[src/rtl/pll_rst_seq.sv]
// PLL reset/lock sequencer: pulses the PLL reset, waits for a synchronized and
// debounced lock, retries on timeout, and raises READY only while lock holds.
module pll_rst_seq #(
  parameter int unsigned RST_CYCLES    = 8,
  parameter int unsigned LOCK_TIMEOUT  = 1024,
  parameter int unsigned STABLE_CYCLES = 16,
  parameter int unsigned MAX_RETRIES   = 3,
  parameter int unsigned CNT_WIDTH     = 16
) (
  input  logic       CLK,
  input  logic       RSTN,
  input  logic       LOCKED,
  input  logic       PWRDWN_REQ,
  input  logic       RESTART,
  output logic       PLL_RST,
  output logic       PLL_PWRDWN,
  output logic       READY,
  output logic       FAIL,
  output logic       LOCK_LOST,
  output logic [7:0] RETRY_CNT
);

  localparam int unsigned MAX_SPAN_A = (RST_CYCLES > LOCK_TIMEOUT) ? RST_CYCLES : LOCK_TIMEOUT;
  localparam int unsigned MAX_SPAN   = (MAX_SPAN_A > STABLE_CYCLES) ? MAX_SPAN_A : STABLE_CYCLES;

  if (RST_CYCLES < 1 || LOCK_TIMEOUT < 1 || STABLE_CYCLES < 1) begin : g_bad_cycles
    $error("pll_rst_seq: RST_CYCLES, LOCK_TIMEOUT and STABLE_CYCLES must be >= 1");
  end
  if (MAX_RETRIES > 255) begin : g_bad_retries
    $error("pll_rst_seq: MAX_RETRIES must not exceed 255");
  end
  if (CNT_WIDTH < 32) begin : g_cnt_chk
    if (longint'(MAX_SPAN) > ((longint'(1) << CNT_WIDTH) - 1)) begin : g_cnt_small
      $error("pll_rst_seq: CNT_WIDTH too small for the configured cycle counts");
    end
  end

  localparam logic [CNT_WIDTH-1:0] RST_LAST    = CNT_WIDTH'(RST_CYCLES - 1);
  localparam logic [CNT_WIDTH-1:0] TIMEOUT_LAST = CNT_WIDTH'(LOCK_TIMEOUT - 1);
  localparam logic [CNT_WIDTH-1:0] STABLE_LAST = CNT_WIDTH'(STABLE_CYCLES - 1);
  localparam logic [7:0]           RETRY_LIMIT = 8'(MAX_RETRIES);

  typedef enum logic [2:0] {
    ST_RESET,
    ST_WAIT_LOCK,
    ST_STABLE,
    ST_RUN,
    ST_FAIL,
    ST_PWRDN
  } state_e;

  state_e               state_q, state_d;
  logic [CNT_WIDTH-1:0] cnt_q, cnt_d;
  logic [7:0]           retry_q, retry_d;
  logic                 lk_meta_q, lk_q;
  logic                 cnt_clr, lock_lost_d;
  logic                 pll_rst_q, pwrdwn_q, ready_q, fail_q, lock_lost_q;

  always_comb begin
    // NOTE: every signal gets a default up front so no path can infer a latch.
    state_d     = state_q;
    retry_d     = retry_q;
    cnt_clr     = 1'b0;
    lock_lost_d = 1'b0;

    if (PWRDWN_REQ) begin
      state_d = ST_PWRDN;
    end else if (state_q == ST_PWRDN) begin
      state_d = ST_RESET;
      retry_d = '0;
    end else if (RESTART) begin
      // A restart while already in RESET must still rewind the reset count.
      state_d = ST_RESET;
      retry_d = '0;
      cnt_clr = 1'b1;
    end else begin
      case (state_q)
        ST_RESET: begin
          if (cnt_q == RST_LAST) state_d = ST_WAIT_LOCK;
        end
        ST_WAIT_LOCK: begin
          if (lk_q) begin
            state_d = ST_STABLE;
          end else if (cnt_q == TIMEOUT_LAST) begin
            if (retry_q == RETRY_LIMIT) begin
              state_d = ST_FAIL;
            end else begin
              state_d = ST_RESET;
              retry_d = (retry_q == 8'hFF) ? retry_q : retry_q + 8'd1;
            end
          end
        end
        ST_STABLE: begin
          if (!lk_q) begin
            state_d = ST_WAIT_LOCK;
          end else if (cnt_q == STABLE_LAST) begin
            state_d = ST_RUN;
            retry_d = '0;
          end
        end
        ST_RUN: begin
          if (!lk_q) begin
            state_d     = ST_RESET;
            lock_lost_d = 1'b1;
          end
        end
        ST_FAIL, ST_PWRDN: ;
        default: state_d = ST_RESET;
      endcase
    end

    if (cnt_clr || (state_d != state_q)) begin
      cnt_d = '0;
    end else if (cnt_q == '1) begin
      cnt_d = cnt_q;
    end else begin
      cnt_d = cnt_q + CNT_WIDTH'(1);
    end
  end

  // Outputs are decoded from the next state so they move on the same edge as the state.
  always_ff @(posedge CLK or negedge RSTN) begin
    if (!RSTN) begin
      state_q     <= ST_RESET;
      cnt_q       <= '0;
      retry_q     <= '0;
      lk_meta_q   <= 1'b0;
      lk_q        <= 1'b0;
      pll_rst_q   <= 1'b1;
      pwrdwn_q    <= 1'b0;
      ready_q     <= 1'b0;
      fail_q      <= 1'b0;
      lock_lost_q <= 1'b0;
    end else begin
      // NOTE: non-blocking assignments so every flop samples pre-edge values.
      lk_meta_q   <= LOCKED;
      lk_q        <= lk_meta_q;
      state_q     <= state_d;
      cnt_q       <= cnt_d;
      retry_q     <= retry_d;
      pll_rst_q   <= state_d inside {ST_RESET, ST_FAIL, ST_PWRDN};
      pwrdwn_q    <= (state_d == ST_PWRDN);
      ready_q     <= (state_d == ST_RUN);
      fail_q      <= (state_d == ST_FAIL);
      lock_lost_q <= lock_lost_d;
    end
  end

  assign PLL_RST    = pll_rst_q;
  assign PLL_PWRDWN = pwrdwn_q;
  assign READY      = ready_q;
  assign FAIL       = fail_q;
  assign LOCK_LOST  = lock_lost_q;
  assign RETRY_CNT  = retry_q;

endmodule

[config.mk]
export PLATFORM = ihp-sg13g2
export DESIGN_NAME = pll_rst_seq
export DESIGN_NICKNAME = d
export VERILOG_FILES = /design/src/rtl/pll_rst_seq.sv
export SDC_FILE = /design/constraint.sdc
export NUM_CORES = 1
export LEC_CHECK = 0
export BUFFER_PORTS_ARGS = -buffer_cell sg13g2_buf_2
export CAP_MARGIN = 10
export CELL_PAD_IN_SITES_DETAIL_PLACEMENT = 0
export CELL_PAD_IN_SITES_GLOBAL_PLACEMENT = 1
export CORE_MARGIN = 25
export CORE_UTILIZATION = 40
export CTS_CLUSTER_SIZE = 6
export DETAILED_ROUTE_END_ITERATION = 10
export HOLD_SLACK_MARGIN = 0.05
export PLACE_DENSITY = 0.76
export SETUP_SLACK_MARGIN = 0.05
export SYNTH_ARGS = -nofsm -noshare
export SYNTH_HDL_FRONTEND = slang
export SYNTH_SLANG_ARGS = --single-unit
[constraint.sdc]
create_clock -name CLK -period 1.3 [get_ports CLK]
set_input_delay 0.065 -clock CLK [delete_from_list [all_inputs] [get_ports CLK]]
set_output_delay 0.065 -clock CLK [all_outputs]
set_load 0.05 [all_outputs]
==> results.toml, run 1 <==
[run_status]
status = "finished, violations left"
violations = "negative setup slack"

[synthesis]
syn_avg_cell_area_um2 = 15.86
netlist.area_leader.share = 0.4817
syn-num-nets = 223
ys_types = 31
ys_warn_count = 1
ys_seq_area_frac = 0.4817
netlist_instances = 218
syn_area_um2 = 3458
yosysTopAreaCell = "dfrbpq_1"
synth.top_cells.by_count = "34 x dfrbpq_1, 26 x nor2_1, 14 x nand3_1"
synth_ff_type = "dfrbpq_1"
synth.area.top_cells = "dfrbpq_1 48%, nor2_1 5.5%, nand3_1 3.7%, nand4_1 3.5%, o21ai_1 3.4%"
synth.most_common_cell = "dfrbpq_1"
yosys_register_bits = 34

[cells_and_area]
drive_gt1_frac = 0.1994
diodes = 0
final-instance-count-excl-fill = 311
final_nets = 311
syn_to_final_growth_pct = 25.97
fill_cells = 503
fin_util = 0.5211

[run]
cap_viol_max_count = 0

[setup_path]
crit_required_ns = 1.41
rr_worst_depth = 9
rr_endpoint = "cnt_q[7]"
arrival_ns = 1.44
timing.rr.start = "cnt_q[11]"
endpoint_kind = "flop"
path_max_fanout = 5
start_kind = "flop"
worstSetupPathType = "flop to flop"
reg2reg_slack_ns = -0.03

[timing]
relSlewSlack = 0.9069
tightest_slew_ns = 0.2335
fin_crit_ns = 1.329
fmax_mhz = 752.3
drv_slew = 0
finalSetupViolCount = 15
setup_tns_ns = -0.2713
setup_slack_ns = -0.02926
hold_violations = 0
clock_skew_ns = 0.009876
post-route-period-util = 1.023
fanout_violations = 0
rsz0062_at_grt = "yes"

[global_route]
grt_pass1_wl_um = 10580
grt_max_degree = 9
grt_pass1_vias = 1829
antenna_found_initial = 0
track_usage = 0.04670
grt-ovfl-total = 0

[floorplan]
die_area_um2 = 20440
die_x_um = 143.0
start_util = 0.4136
die_h_um = 143.0
io_pins = 18
core_area_um2 = 8361
row_count = 24
tap_cells = 0

[detailed_routing]
dr.first_iter.drc_count = 120
first_pass_iters = 4
final_antenna_net_count = 0
wl_per_cell_um = 20.59
via_count = 1790
routed_via_density = 5.756
drcViolationCount = 0
wirelength_um = 6404

[clocking]
cts_buffer_depth = 2
tritoncts = "built"
numCtsBuffers = 9
clock-root-buffer = "buf_4"
cts_sinks = 34
path_clk_slew_ns = 0.05
clk_latency_ns = 0.23
h-tree-depth = 3

[min_path]
min_path_type = "input pin to asynchronous set/reset pin"

[placed_design]
gp_congestion = 0.5023
placedCellCount = 288
dp_hpwl_um = 5082
post-place-ws_ns = -0.03917
io_buffers = 17

[power]
cellPowerDensity_nw_per_um2 = 548.4
peakVddDrop_uv = 4131
p_leak_nw = 266.0
totalPowerFinal_mw = 2.389
[registers in the layout, summed over array words and instances, names as in the netlist]
| register | flops |
|---|---|
| cnt_q | 16 |
| RETRY_CNT | 8 |
| state_q | 3 |
| FAIL | 1 |
| LOCK_LOST | 1 |
| PLL_PWRDWN | 1 |
| PLL_RST | 1 |
| READY | 1 |
| lk_meta_q | 1 |
| lk_q | 1 |
[worst max-delay path: stages, from the launching register on]
cell and delay, ns:
dfrbpq_1 0.18, or4_1 0.24, buf_1 0.09, buf_1 0.08, nor3_1 0.09, a221oi_1 0.09, a221oi_1 0.11, nand2b_2 0.16
buf_2 0.11, nor2_1 0.04
[stage by stage]
step | cell area, µm² | hold slack [ns]
2_1_floorplan | 3471 | 0.09723
3_3_place_gp | 4024 | 0.1563
3_5_place_dp | 4024 | 0.1573
4_1_cts | 4327 | 0.06783
5_1_grt | 4356 | 0.06974
6_report | 4356 | 0.08065
[cells in the final DEF, fill, tap and decap left out, types with 6 or more instances in the layout]
cell      synthesis  routed
buf_1             5      60
dfrbpq_1         34      27
buf_2             3      22
inv_1            12      18
nor2_1           26      16
nand3_1          14      14
o21ai_1          13      13
nand4_1          11      11
nand2_1          13      11
buf_4             0      11
nor2_2            0      10
xor2_1            8       8
dfrbpq_2          0       7
nor2b_1           7       7
nand2b_1          7       7
and2_1            6       6
or2_1             6       6
a21oi_1           7       6
[cell families after synthesis]
group | Yosys count | share of synthesized area
mux | 1 | 0.005247
buf+inv | 21 | 0.04407
xor+xnor | 11 | 0.04617
flops | 34 | 0.4817
simple gates | 119 | 0.3253
compound gates | 32 | 0.09756
[final cells by class]
| cell class | count | area, µm² | area share |
|---|---|---|---|
| Timing Repair Buffer | 86 | 713.1 | 0.1637 |
| Clock inverter | 6 | 32.66 | 0.007497 |
| Multi-Input combinational cell | 163 | 1729 | 0.3969 |
| Inverter | 12 | 65.32 | 0.01499 |
| Sequential cell | 34 | 1678 | 0.3853 |
| Clock buffer | 10 | 137.9 | 0.03165 |
[layer usage]
layer   GRT usage  vias to the layer above  wire [µm]  part of all wire
Metal3    0.06841                       41       2640              0.41
Metal4          0                        0        239             0.037
Metal2     0.1251                      770       3524              0.55
Metal5          0                        -          0                 0
Metal1          -                      979          -                 -
[power by group]
part           switching (mW)  total (mW)  internal (mW)
combinational           0.222       0.346          0.123
sequential             0.0218        1.51           1.49
clock                   0.255       0.531          0.276
total                   0.500        2.39           1.89
[worst max-delay path by stage]
stage	startpoint	endpoint	slack, ns	cells after the start
5_1_grt	cnt_q[11]	cnt_q[8]	-0.16	7
2_1_floorplan	cnt_q[7]	RETRY_CNT[7]	0.05	7
3_5_place_dp	cnt_q[4]	cnt_q[7]	-0.04	7
3_3_place_gp	cnt_q[11]	cnt_q[9]	-0.03	7
6_report	cnt_q[11]	cnt_q[7]	-0.03	9
4_1_cts	cnt_q[4]	cnt_q[7]	-0.04	7
[repair_timing]
| item | in CTS | in global routing |
|---|---|---|
| setup endpoints to repair | 24 | 29 |
| resized for setup | 13 | 6 |
| setup buffers | 5 | 0 |
| pin swaps | 9 | 5 |
| hold buffers | 2 | 0 |
| cloned | 0 | 0 |
| hold endpoints to repair | 3 | 0 |
No activity file was read; power rests on OpenSTA's default activity.
==> run 2: changes to the inputs <==
CORE_UTILIZATION = 43   (was 40)
PLACE_DENSITY = 0.81   (was 0.76)
RECOVER_POWER = 100   (was unset)
==> results.toml, run 2 (synthesis results as in run 1) <==
[cells_and_area]
diodes = 0
syn_to_final_growth_pct = 23.50
drive_gt1_frac = 0.1447
most-common-layout-cells = "66 x buf_1, 27 x dfrbpq_1, 18 x nor2_1, 18 x inv_1, 14 x nand3_1"
final_area_um2 = 4271
fin_util = 0.5532
largest_reg_flops = 16
final_nets = 305
layout_commonest_cell = "buf_1"
regMostFlops = "cnt_q"

[power]
totalPowerFinal_mw = 2.352
switching_share = 0.2049
p_seq_frac = 0.645
cellPowerDensity_nw_per_um2 = 550.7
p_int_mw = 1.870
power_frac_comb = 0.137
peakVddDrop_uv = 5546
clock_power_share = 0.217
p_sw_uw = 482.0
p_leak_nw = 230.4

[timing]
tightest_slew_ns = 0.2629
setup_slack_ns = -0.02548
hold_slack_ns = 0.1001
fmax_mhz = 754.4
clock_skew_ns = 0.004598
relSlewSlack = 0.8952
setup_tns_ns = -0.3263
fin_crit_ns = 1.325
finalSetupViolCount = 20
drv_slew = 0
rsz0062_at_grt = "yes"
post-route-period-util = 1.020
fanout_violations = 0
hold_violations = 0

[detailed_routing]
via_count = 1755
final_antenna_net_count = 0
first_pass_iters = 4
dr.first_iter.drc_count = 101
routed_via_density = 5.773
drcViolationCount = 0
wl_per_cell_um = 21.02
wirelength_um = 6390

[floorplan]
tap_cells = 0
die_area_um2 = 19510
start_util = 0.4479
io_pins = 18
row_count = 23
core_area_um2 = 7720
die_x_um = 139.7
die_h_um = 139.7

[global_route]
grt_pass1_vias = 1748
track_usage = 0.04638
grt_pass1_wl_um = 10260
antenna_found_initial = 0
grt_max_degree = 9
grt-ovfl-total = 0

[run_status]
status = "finished, violations left"
violations = "negative setup slack"

[clocking]
clock-root-buffer = "buf_4"
cts_buffer_depth = 2
cts_sinks = 34
tritoncts = "built"
h-tree-depth = 3
path_clk_slew_ns = 0.04
clk_latency_ns = 0.22
numCtsBuffers = 9

[run]
cap_viol_max_count = 0

[setup_path]
start_kind = "flop"
worstSetupPathType = "flop to flop"
path_max_fanout = 7
endpoint_kind = "flop"
arrival_ns = 1.43
crit_required_ns = 1.40

[placed_design]
io_buffers = 17
dp_hpwl_um = 4839
postPlaceCellArea_um2 = 3977
gp_congestion = 0.4779

[min_path]
min_path_type = "input pin to flop"
==> run 2: cell types whose count changed in the layout (fill, tap and decap cells not counted), sizes merged <==
cell	change
buf	-7
==> run 2: critical path, cell delays in order, from the launching register on <==
cell and delay (ns):
dfrbpq_1 0.18, or4_1 0.21, nor4_2 0.16, buf_1 0.11, nand4_1 0.09, a221oi_1 0.17
nand2b_2 0.16, buf_8 0.10, nor3_2 0.03
==> run 2: repair_timing <==
action,4_1_cts,5_1_grt
setup endpoints to repair,24,28
hold buffers,2,0
setup buffers,5,3
pin swaps,15,11
gates resized for setup,5,7
hold endpoints to repair,3,0
==> run 2: worst paths after layout <==
| path | from | to | slack [ns] | cells after the start |
|---|---|---|---|---|
| hold / removal | RESTART | LOCK_LOST | 0.10 | 3 |
| min in group asynchronous | RSTN | RETRY_CNT[1] | 0.13 | 1 |
| hold reg to reg | lk_meta_q | lk_q | 0.20 | 0 |
| setup / recovery | cnt_q[4] | cnt_q[3] | -0.03 | 8 |
| setup reg to reg | cnt_q[4] | cnt_q[3] | -0.03 | 8 |
| max in group asynchronous | RSTN | PLL_PWRDWN | 0.87 | 2 |
==> run 2: power by group through the flow <==
stage / Sequential [mW] / Clock (mW) / Combinational [mW]
final: 1.52 / 0.511 / 0.323
after global routing: 1.52 / 0.586 / 0.356
after CTS: 1.52 / 0.533 / 0.335
after detailed placement: 1.53 / 0 / 0.325
after global placement: 1.53 / 0 / 0.322
after floorplan: 1.61 / 0 / 0.127
==> run 2: cell type report <==
type | instances | area, µm²
clock buffers | 9 | 130.6
clock inverters | 6 | 32.66
fillers | 452 | 3449
inverters | 12 | 65.32
multi-input cells | 163 | 1698
flip-flops and latches | 34 | 1678
repair buffers | 80 | 665.9
==> run 2: per-layer routing <==
metal   vias up  routed length, µm  GRT usage
Metal1      967                  -          -
Metal2      754               3447     0.1140
Metal3       32               2782    0.07504
Metal4        2                148  0.0009363
Metal5        -                 12          0
==> run 2: stage by stage <==
step,cells,worst slack [ns]
floorplan,218,0.05066
global placement,279,-0.004390
detailed placement,279,-0.03694
CTS,301,-0.05246
global route,304,-0.1064
finish,304,-0.02548
==> run 3: changes to the inputs <==
CORE_MARGIN = unset   (was 25)
==> results.toml, run 3 (synthesis results as in run 1) <==
[floorplan]
start_util = 0.4455
io_pins = 18
die_h_um = 124.7
core_area_um2 = 7762
row_count = 23
die_area_um2 = 15550
tap_cells = 0
die_x_um = 124.7

[detailed_routing]
drcViolationCount = 0
wirelength_um = 6473
dr.first_iter.drc_count = 77
routed_via_density = 5.905
via_count = 1801
wl_per_cell_um = 21.22
final_antenna_net_count = 0
first_pass_iters = 4

[power]
p_seq_frac = 0.638
p_leak_nw = 231.0
power_frac_comb = 0.137
cellPowerDensity_nw_per_um2 = 552.0
peakVddDrop_uv = 10780
p_int_mw = 1.881
p_sw_uw = 495.1
clock_power_share = 0.225
switching_share = 0.2083

[setup_path]
crit_required_ns = 1.41
path_max_fanout = 8
start_kind = "flop"
crit_start = "cnt_q[11]"
endpoint_kind = "flop"
reg2reg_slack_ns = -0.04
arrival_ns = 1.44
worstSetupPathType = "flop to flop"
timing.rr.start = "cnt_q[11]"

[clocking]
tritoncts = "built"
numCtsBuffers = 9
clk_latency_ns = 0.23
path_clk_slew_ns = 0.04
clock-root-buffer = "buf_4"
cts_buffer_depth = 2
cts_sinks = 34
h-tree-depth = 3

[timing]
hold_slack_ns = 0.09047
relSlewSlack = 0.9112
setup_slack_ns = -0.03685
drv_slew = 0
tightest_slew_ns = 0.2227
clock_skew_ns = 0.006501
fmax_mhz = 748.0
rsz0062_at_grt = "yes"
fanout_violations = 0
fin_crit_ns = 1.337
hold_violations = 0
finalSetupViolCount = 20
post-route-period-util = 1.028

[global_route]
grt_use_metal2 = 0.1607
gr-usage-metal4 = 0.001840
grt_pass1_vias = 1858
antenna_found_initial = 0
grt_pass1_wl_um = 10760
grt-busiest-layer = "Metal2"
grt-ovfl-total = 0
track_usage = 0.06146
use_metal3 = 0.09232
grt_max_degree = 9

[placed_design]
gp_congestion = 0.4672
placedCellCount = 279
io_buffers = 17
dp_hpwl_um = 4837
postPlaceCellArea_um2 = 3988
post-place-ws_ns = -0.02606

[cells_and_area]
regMostFlops = "cnt_q"
syn_to_final_growth_pct = 24.50
final_area_um2 = 4306
largest_reg_flops = 16
fill_cells = 449
most-common-layout-cells = "67 x buf_1, 26 x dfrbpq_1, 21 x nor2_1"
diodes = 0
final_nets = 305
layout_commonest_cell = "buf_1"
final-instance-count-excl-fill = 305
fin_util = 0.5547
drive_gt1_frac = 0.1410

[run]
cap_viol_max_count = 0

[run_status]
violations = "negative setup slack"
status = "finished, violations left"

[min_path]
min_path_type = "input pin to flop"
hold_start = "RESTART"
[run 3: changes by cell type in the layout (fill, tap and decap cells not counted), sizes merged]
cell         previous run  this run
buf                    87        86
dlygate4sd3             2         4
[run 3: area by class of cell]
cell class,instances,area [µm²],share of cell area
Clock inverter,6,32.66,0.007585
Multi-Input combinational cell,163,1715,0.3982
Clock buffer,10,137.9,0.03203
Inverter,12,65.32,0.01517
Sequential cell,34,1680,0.3902
Timing Repair Buffer,80,675.0,0.1568
[run 3: power by group through the flow]
stage | clock network [mW] | registers [mW] | logic, mW
finish | 0.534 | 1.52 | 0.326
global route | 0.601 | 1.52 | 0.362
CTS | 0.546 | 1.52 | 0.336
detailed placement | 0 | 1.53 | 0.322
global placement | 0 | 1.53 | 0.319
floorplan | 0 | 1.61 | 0.127
[run 3: metrics by stage]
step,total power [mW],setup TNS [ns]
6_report,2.376,-0.4754
5_1_grt,2.482,-3.608
3_3_place_gp,1.853,0
4_1_cts,2.398,-0.4406
2_1_floorplan,1.737,0
3_5_place_dp,1.856,-0.2602
[run 3: per-layer routing]
metal   vias up  routed length, µm  part of all wire
Metal3       26               2826              0.44
Metal2      806               3504              0.54
Metal1      969                  -                 -
Metal4        0                142             0.022
Metal5        -                  0                 0
[run 3: final timing paths]
| kind | endpoint | cells past startpoint |
|---|---|---|
| setup / recovery | cnt_q[8] | 8 |
| hold / removal | LOCK_LOST | 3 |
| setup reg to reg | cnt_q[8] | 8 |
| hold reg to reg | lk_q | 0 |
| max in group asynchronous | RETRY_CNT[3] | 4 |
| min in group asynchronous | cnt_q[8] | 2 |
[run 3: what timing repair did]
action	CTS	global route
resized for setup	8	6
pin swaps	6	9
endpoints found under the setup margin	24	29
setup buffers	2	5
hold buffers	4	0
endpoints found under the hold margin	8	0
[run 3: worst max-delay path: stages, from the launching register on]
cell and delay (ns):
dfrbpq_1 0.18, or4_1 0.26, nor4_2 0.13, buf_2 0.11
nand4_1 0.10, a221oi_1 0.16, nand2b_2 0.14, buf_8 0.09
nor2_1 0.04
